File: config.mk
export PLATFORM = ihp-sg13g2
export DESIGN_NAME = sdp_burst_rd
export DESIGN_NICKNAME = d
export VERILOG_FILES = /design/src/rtl/sdp_burst_rd.sv
export SDC_FILE = /design/constraint.sdc
export NUM_CORES = 1
export LEC_CHECK = 0
export BUFFER_PORTS_ARGS = -buffer_cell sg13g2_buf_2
export CAP_MARGIN = 10
export CORE_ASPECT_RATIO = 1.75
export CORE_MARGIN = 25
export CORE_UTILIZATION = 50
export CTS_CLUSTER_DIAMETER = 50
export DETAILED_ROUTE_END_ITERATION = 6
export PLACE_DENSITY = 0.77
export SKIP_LAST_GASP = 1
export SLEW_MARGIN = 20
export SYNTH_ARGS = -nofsm -noshare
export SYNTH_HDL_FRONTEND = slang
export SYNTH_SLANG_ARGS = --single-unit
File: constraint.sdc
create_clock -name clk -period 4 [get_ports clk]
set_clock_uncertainty 0.15 [all_clocks]
set_input_delay 0 -clock clk [delete_from_list [all_inputs] [get_ports clk]]
set_output_delay 0 -clock clk [all_outputs]
set_load 0.02 [all_outputs]
File: src/rtl/sdp_burst_rd.sv
// Burst read initiator for the sdp RAM: turns {len, base} commands into sequential
// read addresses and streams the returned words out with eot on the last one.
//
// state    | meaning
// ---------+-----------------------------------------------------------
// ST_IDLE  | waiting for a command; len==0 commands are simply consumed
// ST_ISSUE | presenting addr_reg on rd_addr until len addresses have gone
// ST_DRAIN | all addresses issued; waiting for the eot word to leave dout
module sdp_burst_rd #(
  parameter int W_DATA = 16,
  parameter int W_ADDR = 16,
  parameter int W_LEN  = 16
) (
  input  logic                    clk,
  input  logic                    rst,
  input  logic                    i_cmd_valid,
  output logic                    o_cmd_ready,
  input  logic [W_LEN+W_ADDR-1:0] i_cmd_data,
  output logic                    o_rd_addr_valid,
  input  logic                    i_rd_addr_ready,
  output logic [W_ADDR-1:0]       o_rd_addr_data,
  input  logic                    i_rd_data_valid,
  output logic                    o_rd_data_ready,
  input  logic [W_DATA-1:0]       i_rd_data_data,
  output logic                    o_dout_valid,
  input  logic                    i_dout_ready,
  output logic [W_DATA:0]         o_dout_data
);

  typedef enum logic [1:0] {
    ST_IDLE  = 2'd0,
    ST_ISSUE = 2'd1,
    ST_DRAIN = 2'd2
  } state_t;

  localparam logic [W_LEN-1:0]  LEN_ONE  = 1;
  localparam logic [W_ADDR-1:0] ADDR_ONE = 1;

  state_t            r_state;
  state_t            w_state_nxt;
  logic [W_ADDR-1:0] r_addr;
  logic [W_LEN-1:0]  r_len;
  logic [W_LEN-1:0]  r_iss_cnt;
  logic [W_LEN-1:0]  r_ret_cnt;
  logic [W_DATA:0]   r_skid0;
  logic [W_DATA:0]   r_skid1;
  logic [1:0]        r_skid_cnt;

  logic [W_LEN-1:0]  w_cmd_len;
  logic [W_ADDR-1:0] w_cmd_base;
  logic [W_LEN-1:0]  w_len_m1;
  logic              w_cmd_hs;
  logic              w_addr_hs;
  logic              w_push;
  logic              w_pop;
  logic              w_last_iss;
  logic              w_pop_eot;
  logic [W_DATA:0]   w_push_word;

  assign w_cmd_len   = i_cmd_data[W_LEN+W_ADDR-1:W_ADDR];
  assign w_cmd_base  = i_cmd_data[W_ADDR-1:0];
  assign w_len_m1    = r_len - LEN_ONE;
  assign w_cmd_hs    = i_cmd_valid & o_cmd_ready;
  assign w_addr_hs   = o_rd_addr_valid & i_rd_addr_ready;
  assign w_push      = i_rd_data_valid & o_rd_data_ready;
  assign w_pop       = o_dout_valid & i_dout_ready;
  assign w_last_iss  = w_addr_hs & (r_iss_cnt == w_len_m1);
  assign w_pop_eot   = w_pop & o_dout_data[W_DATA];
  assign w_push_word = {(r_ret_cnt == w_len_m1), i_rd_data_data};

  always_ff @(posedge clk) begin
    if (rst) begin
      r_state <= ST_IDLE;
    end else begin
      r_state <= w_state_nxt;
    end
  end

  // Handshake outputs depend only on the registered state, never on ready.
  always_comb begin
    w_state_nxt     = r_state;
    o_cmd_ready     = 1'b0;
    o_rd_addr_valid = 1'b0;
    case (r_state)
      ST_IDLE: begin
        o_cmd_ready = 1'b1;
        if (w_cmd_hs && (w_cmd_len != '0)) begin
          w_state_nxt = ST_ISSUE;
        end
      end
      ST_ISSUE: begin
        o_rd_addr_valid = 1'b1;
        if (w_last_iss) begin
          w_state_nxt = ST_DRAIN;
        end
      end
      ST_DRAIN: begin
        if (w_pop_eot) begin
          w_state_nxt = ST_IDLE;
        end
      end
      default: begin
        w_state_nxt = ST_IDLE;
      end
    endcase
  end

  assign o_rd_addr_data = r_addr;

  always_ff @(posedge clk) begin
    if (rst) begin
      r_addr    <= '0;
      r_len     <= '0;
      r_iss_cnt <= '0;
      r_ret_cnt <= '0;
    end else begin
      if (w_cmd_hs) begin
        r_addr    <= w_cmd_base;
        r_len     <= w_cmd_len;
        r_iss_cnt <= '0;
        r_ret_cnt <= '0;
      end else begin
        if (w_addr_hs) begin
          r_addr    <= r_addr + ADDR_ONE;
          r_iss_cnt <= r_iss_cnt + LEN_ONE;
        end
        if (w_push) begin
          r_ret_cnt <= r_ret_cnt + LEN_ONE;
        end
      end
    end
  end

  // Two-entry skid: r_skid0 is always the head presented on dout.
  assign o_rd_data_ready = (r_skid_cnt != 2'd2);
  assign o_dout_valid    = (r_skid_cnt != 2'd0);
  assign o_dout_data     = r_skid0;

  always_ff @(posedge clk) begin
    if (rst) begin
      r_skid0    <= '0;
      r_skid1    <= '0;
      r_skid_cnt <= 2'd0;
    end else begin
      case ({w_push, w_pop})
        2'b10: begin
          if (r_skid_cnt == 2'd0) begin
            r_skid0 <= w_push_word;
          end else begin
            r_skid1 <= w_push_word;
          end
          r_skid_cnt <= r_skid_cnt + 2'd1;
        end
        2'b01: begin
          r_skid0    <= r_skid1;
          r_skid_cnt <= r_skid_cnt - 2'd1;
        end
        2'b11: begin
          if (r_skid_cnt == 2'd1) begin
            r_skid0 <= w_push_word;
          end else begin
            r_skid0 <= r_skid1;
            r_skid1 <= w_push_word;
          end
        end
        default: begin
        end
      endcase
    end
  end

endmodule

# Word-level counts from Yosys, hierarchy flattened
# Cells that the tools add are included.
dict set report op_classes {
  n_bitwise 6
  n_eq_ne 15
  n_mux 15
  n_addsub 6
  reduce_logical 13
}
# operator n
set op_table {}
lappend op_table {{$mux 17} 4}
lappend op_table {{$pmux 17 s3} 1}
lappend op_table {{$add 16x1->16 const B} 3}
lappend op_table {{$pmux 17 s2} 1}
lappend op_table {{$eq 16x16->1} 2}
lappend op_table {{$mux 16} 2}
lappend op_table {{$reduce_bool 16->1} 1}
lappend op_table {{$sub 16x1->16 const B} 1}
lappend op_table {{$ne 2x2->1 const B} 7}
lappend op_table {{$reduce_bool 2->1} 4}
lappend op_table {{$and 1x1->1} 6}
lappend op_table {{$eq 2x1->1 const B} 3}
lappend op_table {{$eq 2x2->1 const B} 3}
lappend op_table {{$mux 2} 3}
lappend op_table {{$pmux 2 s3} 1}
lappend op_table {{$reduce_and 3->1} 2}
lappend op_table {{$logic_not 2->1} 2}
lappend op_table {{$pmux 2 s2} 1}
lappend op_table {{$reduce_bool 3->1} 1}
lappend op_table {{$add 2x1->2 const B} 1}
lappend op_table {{$mux 1} 2}
lappend op_table {{$reduce_and 2->1} 1}
lappend op_table {{$reduce_or 2->1} 1}
lappend op_table {{$sub 2x1->2 const B} 1}
lappend op_table {{$logic_and 1x1->1} 1}
dict set report word_totals {
  regBits 102
  out_inout_bits 37
  input_bits 54
  word_cells 63
}

# Depth between registers and ports, before layout
# Gate-level depths: netlist (run 1).
dict set report depth {
  word_depth 6
  ltp_mapped 9
  mapped_depth_nobuf 7
}

# Least setup slack after synthesis (run 1)
# OpenSTA, ideal clock, no wires.
dict set report synth_timing {
  kind {register to register}
  from {register r_len[0]}
  to {register r_skid1[16]}
  slack_ps 2313
  stages_incl_launch_ff 9
  t_arrival_ps 1406
  required_ps 3720
  setup_ps 130
  cell_sequence {dfrbpq_1 > buf_4 > or4_1 > buf_1 > nor4_1 > mux2_1 > a221oi_1 > nand3b_1 > o21ai_1}
}
dict set report synth_between {
  elab_chain_len 4
}
# element line
set synth_lines {}
lappend synth_lines {{start, declared} 42} ;# logic [W_LEN-1:0] r_len;
lappend synth_lines {{start signal, assigned} 119} ;# r_len <= w_cmd_len;
lappend synth_lines {{$sub 16x1->16 (*)} 62} ;# assign w_len_m1 = r_len - LEN_ONE;
lappend synth_lines {{$eq 16x16->1 (*)} 69} ;# assign w_push_word = {(r_ret_cnt == w_len_m1), i_rd_data_data};
lappend synth_lines {{$mux 17, on equally long branches} {159, 147}}
lappend synth_lines {{$pmux 17 s2 (*)} 145} ;# case ({w_push, w_pop})
lappend synth_lines {{end signal, assigned} 150} ;# r_skid1 <= w_push_word;
lappend synth_lines {{end signal, assigned} 163} ;# r_skid1 <= w_push_word;
lappend synth_lines {{end, declared} 46} ;# logic [W_DATA:0] r_skid1;
# Every way passes the cells marked *; elsewhere a longest branch is shown, timed or not. The select of a mux whose other input is x is not followed.
# A chain may end at the register's enable or synchronous reset.

# Worst setup path after layout (run 1)
dict set report layout_timing {
  from {register r_state[0]}
  to {register r_addr[10], in the netlist o_rd_addr_data[10]}
}
dict set report layout_between {
  elab_chain_len 4
}
# element line
set layout_lines {}
lappend layout_lines {{start, declared} 39} ;# state_t r_state;
lappend layout_lines {{start signal, assigned} 75} ;# r_state <= w_state_nxt;
lappend layout_lines {{$eq 2x1->1 or $logic_not 2->1 (tied branches)} 84} ;# case (r_state)
lappend layout_lines {{$mux 1} 84}
lappend layout_lines {{$and 1x1->1, on equally long branches} {64, 63}}
lappend layout_lines {{$reduce_bool 2->1 (no line) or $mux 16 (tied branches)} n/a}
lappend layout_lines {{end signal, assigned} 118} ;# r_addr <= w_cmd_base;
lappend layout_lines {{end signal, assigned} 124} ;# r_addr <= r_addr + ADDR_ONE;
lappend layout_lines {{end, declared} 41} ;# logic [W_ADDR-1:0] r_addr;
# Several ways; a longest one is shown, not always the timed one.

==> results of run 1 <==
-- cell families (layout without fill, tap and decap cells) --
group                     after synthesis  in the layout
AOI/OAI and AO/OA                      96             96
and+or+nand+nor                       336            336
xor gates and xnor gates               65             65
muxes                                  28             28
other                                   1            102
buffers and inverters                  79            241
DFF                                   102            102
-- report_power, final --
part	internal [W]	switching (W)	total (W)
Sequential	0.00144	0.0000299	0.00147
Combinational	0.000152	0.000185	0.000338
Clock	0.000606	0.000305	0.000912
-- flip-flops by register name (all words and copies together), names as in the netlist --
signal          count
o_dout_data        17
o_rd_addr_data     16
r_iss_cnt          16
r_len              16
r_ret_cnt          16
r_skid1            17
r_skid_cnt          2
r_state             2
-- final cells by class --
cell class	instances	area (um2)	area share (%)
Multi-Input combinational cell	525	5320	37.8
Sequential cell	102	5000	35.5
Timing Repair Buffer	194	2120	15.0
Clock buffer	17	749	5.32
Tie cell	102	740	5.26
Inverter	20	109	0.773
Clock inverter	10	54.4	0.386
-- metrics by stage --
step | hold WS (ps) | std cells | power (W) | worst slack [ps] | area (um2)
floorplan | -44.2 | 808 | 0.00168 | 2310 | 11600
global placement | 29.7 | 883 | 0.00177 | 2110 | 12300
detailed placement | 34.4 | 883 | 0.00178 | 2060 | 12300
CTS | 87.4 | 970 | 0.00273 | 1930 | 14100
global route | 95.0 | 970 | 0.00281 | 1750 | 14100
finish | 108 | 970 | 0.00272 | 1910 | 14100
-- worst paths after layout --
check | from | endpoint | slack, ps | cells past startpoint
max | r_state[0] | o_rd_addr_data[10] | 1910 | 6
min | i_cmd_data[25] | r_len[9] | 110 | 4
max reg2reg | r_state[0] | o_rd_addr_data[10] | 1910 | 6
min reg2reg | r_skid1[16] | r_skid1[16] | 140 | 2
-- placed cells by master (no fill, tap or decap) --
master and n:
or2_1 3, or3_1 6, buf_8 1, and3_2 3
tiehi 102, nand2_1 86, a21oi_1 50, inv_1 30
a22oi_1 7, nor2_2 1, mux2_1 28, and4_1 3
a21o_1 4, o21ai_1 29, and2_1 11, nor2b_1 8
nor3_2 1, nor2_1 94, a221oi_1 6, dlygate4sd3_1 60
xor2_1 32, or4_1 2, and3_1 6, nor4_1 9
nor3_1 34, buf_2 90, nand3b_1 8, buf_1 44
nor4_2 4, dfrbpq_1 102, nand2b_1 13, buf_16 16
nand4_1 16, nand3_1 28, xnor2_1 33
-- routing by layer --
metal,vias up,wire length (um)
Metal5,-,6
Metal4,2,1620
Metal3,185,8230
Metal2,2475,13500
Metal1,2882,-
-- worst max-delay path: cells and delay by family (launching register included) --
family / cells / cell delay, ps
xor+xnor: 1 / 150
flops: 1 / 210
buf+inv: 1 / 380
compound gates: 1 / 80
simple gates: 3 / 1010
==> summary.txt, run 1 <==
GRT
  – Top Usage Layer GRT: Metal2
  – Vias in the first global route: 5360
  – Largest net degree at the start of global routing: 17
  – GRT Metal4 Usage: 0.471%
  – First-pass GRT wire length: 36400 um
  – Total global-route track usage: 8.06%
  – GR Metal3 Demand/Resource: 9.88%
  – Metal2 global-route usage: 23.4%
  – Total gr overflow: 0
  – Antenna violations before repair: 0

Clocking
  – Post-CTS Hold Fix Bufs: 60
  – Clock buffer count from CTS: 17
  – H-Tree Depth: 4
  – Clock latency on the worst-skew pair: 300 ps
  – Clk pin slew, worst setup/hold paths: 30 ps
  – Setup bufs post-CTS: 0
  – Clock sink count: 102
  – Max Buffers Root-to-Sink: 2
  – Resized Gates After CTS: 0
  – Root buffer cell: buf_8
  – CTS tree: done

Placement
  – IO Port Bufs: 90
  – GP Congestion: 0.536
  – Post-DP HPWL: 17500 um

Synthesis
  – Top_reg_cell synth: dfrbpq_1
  – Synth warn: 1
  – Top cell type's share of synthesized area: 45.9%
  – Area leader, netlist: dfrbpq_1
  – Simple-gate share of the synthesized area: 27.0%
  – Mapped Area: 10900 um2
  – Largest family of logic cells by synthesized area: simple AND/OR/NAND/NOR gates
  – XOR/XNOR Fraction of Synth Area: 8.66%
  – Commonest cells in the netlist: dfrbpq_1, nor2_1, nand2_1
  – Synthesized area per cell: 15.4 um2
  – Multiplexer share of the synthesized area: 4.67%
  – Yosys reg bits: 102
  – Compound-gate portion of the synthesized area: 8.54%
  – Post-synthesis sequential area ratio: 45.9%
  – Yosys cell types: 33
  – Most frequent cell after synthesis: dfrbpq_1
  – Cell count after synthesis: 707
  – Synth area leaders: dfrbpq_1, nor2_1, nand2_1, mux2_1, xnor2_1

STA
  – Tcrit/Tclk final: 52.3%
  – Slew @ Worst Pin: 416 ps
  – Max-fanout violation count: 1
  – Max-slew violations: 0
  – Setup TNS: 0 ps
  – Final hold viol count: 0
  – Setup-failing EPs final: 0
  – Tmin final: 2090 ps
  – Achievable Freq: 0.478 GHz
  – Unrepaired setup endpoints after global routing: no
  – Slew headroom: 83.4%

Worst setup path
  – CP endpoint kind: register
  – CP cell instances: nand3b_1 -> nor4_2 -> nand4_1 -> xor2_1 -> a21oi_1 -> dlygate4sd3_1
  – Worst Path Required: 4030 ps
  – Crit Path Max Fanout: 8
  – Slowest stage delay, CP: 400 ps
  – Critical path class: register to register
  – Worst EP arrival: 2120 ps
  – Max stage delay cell, worst path: nor4_2
  – Critical path startpoint category: register

Final layout
  – Fillers: 1063
  – Final core utilization: 65.9%
  – ANT cells: 0
  – Proportion of layout cells with a drive suffix above 1: 12.0%
  – Area delta synth->final: 29.3%
  – Final nets: 1016

Floorplanning
  – I/O Pins: 91
  – # rows: 51
  – Die extent in y: 245 um
  – Die X: 162 um
  – Core ar.: 21400 um2
  – Initial core utilization: 50.9%
  – Die area: 39600 um2
  – # Taps: 0

Routing
  – Total Routed Length: 23300 um
  – Routed wire length per instance: 24.1 um
  – Via count: 5544
  – Antenna-violating nets left: 0
  – DRC Markers: 0
  – First drt pass iteration count: 5
  – Vias per inst: 5.72
  – Iter 0 DRT Violations: 339

Status
  – Failing checks: max-fanout violations
  – Status: finished, violations left

Pwr
  – Peak VDD IR: 2380 uV
  – Leakage: 542 nW
  – Pwr Density: 193 nW/um2

Flow run
  – Maxcap violations: 0

Min path
  – Worst hold-check path type: input pin to register
No activity file was read; power rests on OpenSTA's default activity.
==> run 2: changes to the inputs <==
Settings changed: PLACE_DENSITY 0.77 to 0.8.
Clock period 4 ns to 1.7 ns, I/O delays scaled along.
==> summary.txt, run 2 (same netlist as run 1, synthesis figures left out) <==
Status
  – Status: finished, violations left (unchanged)
  – Failing checks: max-fanout violations (unchanged)

Flow run
  – Maxcap violations: 0 (unchanged)

GRT
  – Vias in the first global route: 5417 (was 5360)
  – Total gr overflow: 0 (unchanged)
  – First-pass GRT wire length: 36800 um (was 36400 um)
  – Antenna violations before repair: 0 (unchanged)
  – Total global-route track usage: 8.16% (was 8.06%)
  – Largest net degree at the start of global routing: 17 (unchanged)

Min path
  – Worst hold-check path type: input pin to register (unchanged)

STA
  – Slew headroom: 83.9% (was 83.4%)
  – Max-slew violations: 0 (unchanged)
  – Achievable Freq: 0.607 GHz (was 0.478 GHz)
  – Setup-failing EPs final: 0 (unchanged)
  – Tmin final: 1650 ps (was 2090 ps)
  – Setup ws final: 51.2 ps (was 1910 ps)
  – Tcrit/Tclk final: 97.0% (was 52.3%)
  – Slew @ Worst Pin: 404 ps (was 416 ps)
  – Max-fanout violation count: 1 (unchanged)
  – Final hold viol count: 0 (unchanged)
  – Unrepaired setup endpoints after global routing: yes (was no)
  – Setup TNS: 0 ps (unchanged)

Routing
  – Vias per inst: 5.69 (was 5.72)
  – Routed wire length per instance: 23.9 um (was 24.1 um)
  – First drt pass iteration count: 4 (was 5)
  – Iter 0 DRT Violations: 353 (was 339)
  – DRC Markers: 0 (unchanged)
  – Antenna-violating nets left: 0 (unchanged)
  – Via count: 5751 (was 5544)
  – Total Routed Length: 24200 um (was 23300 um)

Clocking
  – Max Buffers Root-to-Sink: 2 (unchanged)
  – H-Tree Depth: 4 (unchanged)
  – Root buffer cell: buf_8 (unchanged)
  – Clk pin slew, worst setup/hold paths: 30 ps (about the same)
  – Clock latency on the worst-skew pair: 300 ps (about the same)
  – CTS tree: done (unchanged)
  – Clock buffer count from CTS: 17 (unchanged)
  – Clock sink count: 102 (unchanged)

Final layout
  – Final nets: 1057 (was 1016)
  – Fillers: 951 (was 1063)
  – Commonest cells after routing, fill and taps aside: tiehi, dfrbpq_1, buf_2, nor2_1, nand2_1 (was dfrbpq_1, tiehi, nor2_1, buf_2, nand2_1)
  – Area delta synth->final: 34.4% (was 29.3%)
  – Design area: 14600 um2 (was 14100 um2)
  – Reg area: 5000 um2 (about the same)
  – Multi-input logic area: 5380 um2 (was 5320 um2)
  – ANT cells: 0 (unchanged)
  – Most common library cell in the layout ignoring fill and taps: tiehi
  – Proportion of layout cells with a drive suffix above 1: 13.8% (was 12.0%)

Placement
  – GP Congestion: 0.535 (was 0.536)
  – Pre-CTS setup slack: 2.14 ps (was 2060 ps)
  – IO Port Bufs: 90 (unchanged)
  – Post-DP Area: 12600 um2 (was 12300 um2)
  – Post-DP HPWL: 17700 um (was 17500 um)

Worst setup path
  – CP endpoint kind: register (unchanged)
  – Critical path class: register to register (unchanged)
  – Worst Path Required: 1720 ps (was 4030 ps)
  – Worst EP arrival: 1660 ps (was 2120 ps)
  – Critical path startpoint category: register (unchanged)
  – Crit Path Max Fanout: 5 (was 8)

Pwr
  – Pwr Density: 444 nW/um2 (was 193 nW/um2)
  – Peak VDD IR: 11800 uV (was 2380 uV)
  – Leakage: 534 nW (was 542 nW)

Floorplanning
  – Initial core utilization: 50.9% (unchanged)
  – I/O Pins: 91 (unchanged)
  – Die area: 39600 um2 (unchanged)
  – Die X: 162 um (unchanged)
  – Core ar.: 21400 um2 (unchanged)
  – # Taps: 0 (unchanged)
  – Die extent in y: 245 um (unchanged)
  – # rows: 51 (unchanged)
## run 2: cell count changes in the layout (fill, tap and decap cells not counted), moves of 2 or more
cell / delta
nor4_2: +4
nand2_1: -2
buf_8: +6
buf_2: +8
buf_1: +19
nand2_2: +2
dlygate4sd3_1: +8
nor4_1: -4
## run 2: cell type report
cell class / count / share of cell area [%]
sequential: 102 / 34.2
timing repair buffer: 235 / 17.8
clock buffer: 17 / 5.12
tie: 102 / 5.06
inverter: 20 / 0.744
clock inverter: 10 / 0.372
multi-input combinational: 525 / 36.8
## run 2: worst max-delay path, stage by stage, from the launching register on
cell and delay, ps:
dfrbpq_2 190, nor4_2 250, nand4_1 210, buf_2 150
mux2_1 130, a221oi_1 180, nand4_1 150, o21ai_1 110
## run 2: repair_timing
item / CTS / global route
endpoints found under the setup margin: 3 / 13
resized for setup: 1 / 17
endpoints found under the hold margin: 83 / 0
pin swaps: 0 / 12
setup buffers: 0 / 7
cloned: 0 / 0
hold buffers: 68 / 0
## run 2: worst paths after layout
check	startpoint	to	slack, ps	depth (start not counted)
setup / recovery	r_len[3]	r_skid1[16]	50	7
hold reg to reg	r_skid1[16]	r_skid1[16]	140	2
hold / removal	i_cmd_data[24]	r_len[8]	110	4
setup reg to reg	r_len[3]	r_skid1[16]	50	7
## run 2: layer usage
metal   wire [um]  up-vias  track usage [%]
Metal5          0        -                0
Metal4       1330        0            0.101
Metal3       8320      201             9.72
Metal2      14500     2587             24.4
Metal1          -     2963                -
## run 2: per-stage QoR
step	std cells	hold slack [ps]	power, W	utilization [%]
detailed placement	910	33.7	0.00422	58.9
finish	1011	111	0.00649	68.5
global route	1011	92.3	0.00671	68.5
global placement	910	29.5	0.00420	58.9
CTS	1005	82.7	0.00647	67.8
floorplan	808	-44.2	0.00395	-
## run 2: power by group
part	internal, W	switching (W)
sequential	0.00340	0.0000652
clock	0.00143	0.000721
combinational	0.000415	0.000468
==> run 3: changes to the inputs <==
Settings changed: ABC_AREA set to 1, PLACE_DENSITY 0.8 to 0.78.
Clock period 1.7 ns to 1.6 ns, I/O delays scaled along.
==> summary.txt, run 3 <==
GRT
  – Vias in the first global route: 6299 (was 5417)
  – Top Usage Layer GRT: Metal2 (unchanged)
  – First-pass GRT wire length: 42900 um (was 36800 um)
  – Total global-route track usage: 10.4% (was 8.16%)
  – Largest net degree at the start of global routing: 17 (unchanged)
  – Total gr overflow: 0 (unchanged)
  – GRT Metal4 Usage: 1.68% (was 0.101%)
  – Antenna violations before repair: 0 (unchanged)
  – Metal2 global-route usage: 29.1% (was 24.4%)
  – GR Metal3 Demand/Resource: 12.9% (was 9.72%)

Floorplanning
  – Die X: 157 um (was 162 um)
  – Initial core utilization: 51.7% (was 50.9%)
  – Die extent in y: 237 um (was 245 um)
  – Die area: 37100 um2 (was 39600 um2)
  – Core ar.: 19200 um2 (was 21400 um2)
  – # rows: 48 (was 51)
  – I/O Pins: 91 (unchanged)
  – # Taps: 0 (unchanged)

Synthesis
  – Cell count after synthesis: 671 (was 707)
  – Commonest cells in the netlist: dfrbpq_1, nand2_1, inv_1 (was dfrbpq_1, nor2_1, nand2_1)
  – Synth area leaders: dfrbpq_1, a21oi_1, nand2_1, o21ai_1, inv_1 (was dfrbpq_1, nor2_1, nand2_1, mux2_1, xnor2_1)
  – Most frequent cell after synthesis: dfrbpq_1 (unchanged)
  – Yosys reg bits: 102 (unchanged)
  – Synthesized area per cell: 14.8 um2 (was 15.4 um2)
  – Area leader, netlist: dfrbpq_1 (unchanged)
  – Post-synthesis sequential area ratio: 50.2% (was 45.9%)
  – Yosys cell types: 27 (was 33)
  – Top cell type's share of synthesized area: 50.2% (was 45.9%)
  – Top_reg_cell synth: dfrbpq_1 (unchanged)
  – Mapped Area: 9950 um2 (was 10900 um2)
  – Synth warn: 1 (unchanged)

Pwr
  – Overall Power: 0.00694 W (was 0.00649 W)
  – Internal cell power: 0.00558 W (was 0.00524 W)
  – Pwr Density: 460 nW/um2 (was 444 nW/um2)
  – Seq pwr share: 53.0% (was 53.3%)
  – Combinational share of power: 13.2% (was 13.6%)
  – Clock share of power: 33.8% (was 33.1%)
  – Peak VDD IR: 8620 uV (was 11800 uV)
  – Leakage: 390 nW (was 534 nW)
  – Switch Pwr: 0.00136 W (was 0.00125 W)
  – Sw frac: 19.6% (was 19.3%)

Status
  – Failing checks: max-fanout violations, negative setup slack (was max-fanout violations)
  – Status: finished, violations left (unchanged)

Routing
  – Iter 0 DRT Violations: 513 (was 353)
  – Vias per inst: 5.62 (was 5.69)
  – Antenna-violating nets left: 0 (unchanged)
  – Total Routed Length: 27300 um (was 24200 um)
  – DRC Markers: 0 (unchanged)
  – Via count: 6371 (was 5751)
  – First drt pass iteration count: 5 (was 4)
  – Routed wire length per instance: 24.0 um (was 23.9 um)

Clocking
  – CTS tree: done (unchanged)
  – H-Tree Depth: 4 (unchanged)
  – Clock buffer count from CTS: 17 (unchanged)
  – Clock sink count: 102 (unchanged)
  – Clk pin slew, worst setup/hold paths: 30 ps (about the same)
  – Clock latency on the worst-skew pair: 310 ps (was 300 ps)
  – Max Buffers Root-to-Sink: 2 (unchanged)
  – Root buffer cell: buf_8 (unchanged)

Flow run
  – Maxcap violations: 0 (unchanged)

STA
  – Max-slew violations: 0 (unchanged)
  – Slew @ Worst Pin: 332 ps (was 404 ps)
  – Hold WS: 66.7 ps (was 111 ps)
  – Tcrit/Tclk final: 133% (was 97.0%)
  – Max-fanout violation count: 1 (unchanged)
  – Setup-failing EPs final: 23 (was 0)
  – Final hold viol count: 0 (unchanged)
  – Tmin final: 2130 ps (was 1650 ps)
  – Unrepaired setup endpoints after global routing: yes (unchanged)
  – Setup TNS: -6220 ps (was 0 ps)
  – Setup ws final: -532 ps (was 51.2 ps)
  – Achievable Freq: 0.469 GHz (was 0.607 GHz)
  – Slew headroom: 86.8% (was 83.9%)

Worst setup path
  – Worst EP arrival: 2160 ps (was 1660 ps)
  – R2r startpoint: r_len[1] (was r_len[3])
  – Worst setup startpoint: r_len[1] (was r_len[3])
  – Worst Path Required: 1630 ps (was 1720 ps)
  – Most frequent CP cell: buf_1 (was nand4_1)
  – CP cell instances: nor2_2 -> nand4_1 -> buf_2 -> nor3_2 -> nand4_1 -> buf_2 -> buf_1 -> nor3_2 -> nand3_1 -> nand2_1 -> nand2_1 -> buf_1 -> xnor2_1 -> nand3_1 -> buf_1 -> a21oi_2 (was nor4_2 -> nand4_1 -> buf_2 -> mux2_1 -> a221oi_1 -> nand4_1 -> o21ai_1)
  – Slowest stage delay, CP: 190 ps (was 250 ps)
  – Crit Path Max Fanout: 3 (was 5)
  – Bufs and invs on worst path: 5 (was 1)
  – CP delay by family, top: simple AND/OR/NAND/NOR gates (unchanged)
  – CP endpoint kind: register (unchanged)
  – Critical path class: register to register (unchanged)
  – Critical path startpoint category: register (unchanged)
  – Max stage delay cell, worst path: dfrbpq_2 (was nor4_2)

Final layout
  – ANT cells: 0 (unchanged)
  – Most common library cell in the layout ignoring fill and taps: buf_1 (was tiehi)
  – Design area: 15100 um2 (was 14600 um2)
  – Final core utilization: 78.4% (was 68.5%)
  – Final nets: 1175 (was 1057)
  – Area delta synth->final: 51.6% (was 34.4%)
  – Commonest cells after routing, fill and taps aside: buf_1, buf_2, tiehi, dfrbpq_1, inv_1 (was tiehi, dfrbpq_1, buf_2, nor2_1, nand2_1)
  – Proportion of layout cells with a drive suffix above 1: 23.8% (was 13.8%)

Min path
  – Worst hold-check path type: input pin to register (unchanged)
  – Min-delay src: i_rd_addr_ready (was i_cmd_data[24])

Placement
  – GP Congestion: 0.543 (was 0.535)
  – Post-DP Area: 12400 um2 (was 12600 um2)
  – Post-DP HPWL: 17900 um (was 17700 um)
  – IO Port Bufs: 90 (unchanged)
[run 3: changes by cell type after synthesis, moves of 9 or more]
cell,delta
mux2_1,-28
inv_1,+67
buf_1,-25
and2_1,-11
o21ai_1,+38
nor2_1,-34
nand2_2,+12
xor2_1,-27
nand4_1,-11
a21oi_1,+31
nand2b_1,-9
[run 3: tightest hold or removal path: stages]
cell      delay, ps
buf_2            70
nand2_2          50
buf_1            90
buf_1           160
a221oi_1        100
[run 3: per-layer routing]
metal   up-vias  wire length (um)
Metal1     3101                 -
Metal2     2894             14900
Metal3      373              9550
Metal4        3              2770
Metal5        -                10
[run 3: power groups by stage]
stage	logic [W]	clock network, W	registers, W
5_1_grt	0.000999	0.00246	0.00369
2_1_floorplan	0.000392	0	0.00374
3_5_place_dp	0.000704	0	0.00370
3_3_place_gp	0.000684	0	0.00370
4_1_cts	0.000844	0.00236	0.00368
6_report	0.000915	0.00234	0.00368
[run 3: worst paths after layout]
| kind | end | slack [ps] | cells past startpoint |
|---|---|---|---|
| min | o_rd_addr_data[0] | 70 | 5 |
| max reg2reg | r_state[1] | -530 | 16 |
| max | r_state[1] | -530 | 16 |
| min reg2reg | r_skid1[15] | 140 | 2 |
[run 3: final cells by class]
| cell class | instances | area, um2 |
|---|---|---|
| Fill cell | 737 | 4160 |
| Inverter | 90 | 537 |
| Clock inverter | 10 | 54.4 |
| Timing Repair Buffer | 359 | 3500 |
| Sequential cell | 102 | 5010 |
| Multi-Input combinational cell | 449 | 4460 |
| Tie cell | 102 | 740 |
| Clock buffer | 22 | 786 |
[run 3: cell families after synthesis]
group	share of synthesized area (%)
buffers and inverters	7.73
AOI/OAI and AO/OA	15.8
DFF	50.2
xor gates and xnor gates	5.10
other	0.0729
and+or+nand+nor	21.1
[run 3: timing repair]
action                     CTS  global route
resized for setup           29            55
pin swaps                   21            24
hold endpoints to repair    81             0
setup buffers              100            32
setup endpoints to repair   18            62
hold buffers                57             0
[run 3: through the flow]
stage               setup WS, ps  instances
floorplan                   -385        772
global placement            -265        972
detailed placement          -382        972
CTS                         -345       1157
global route                -644       1134
finish                      -532       1134
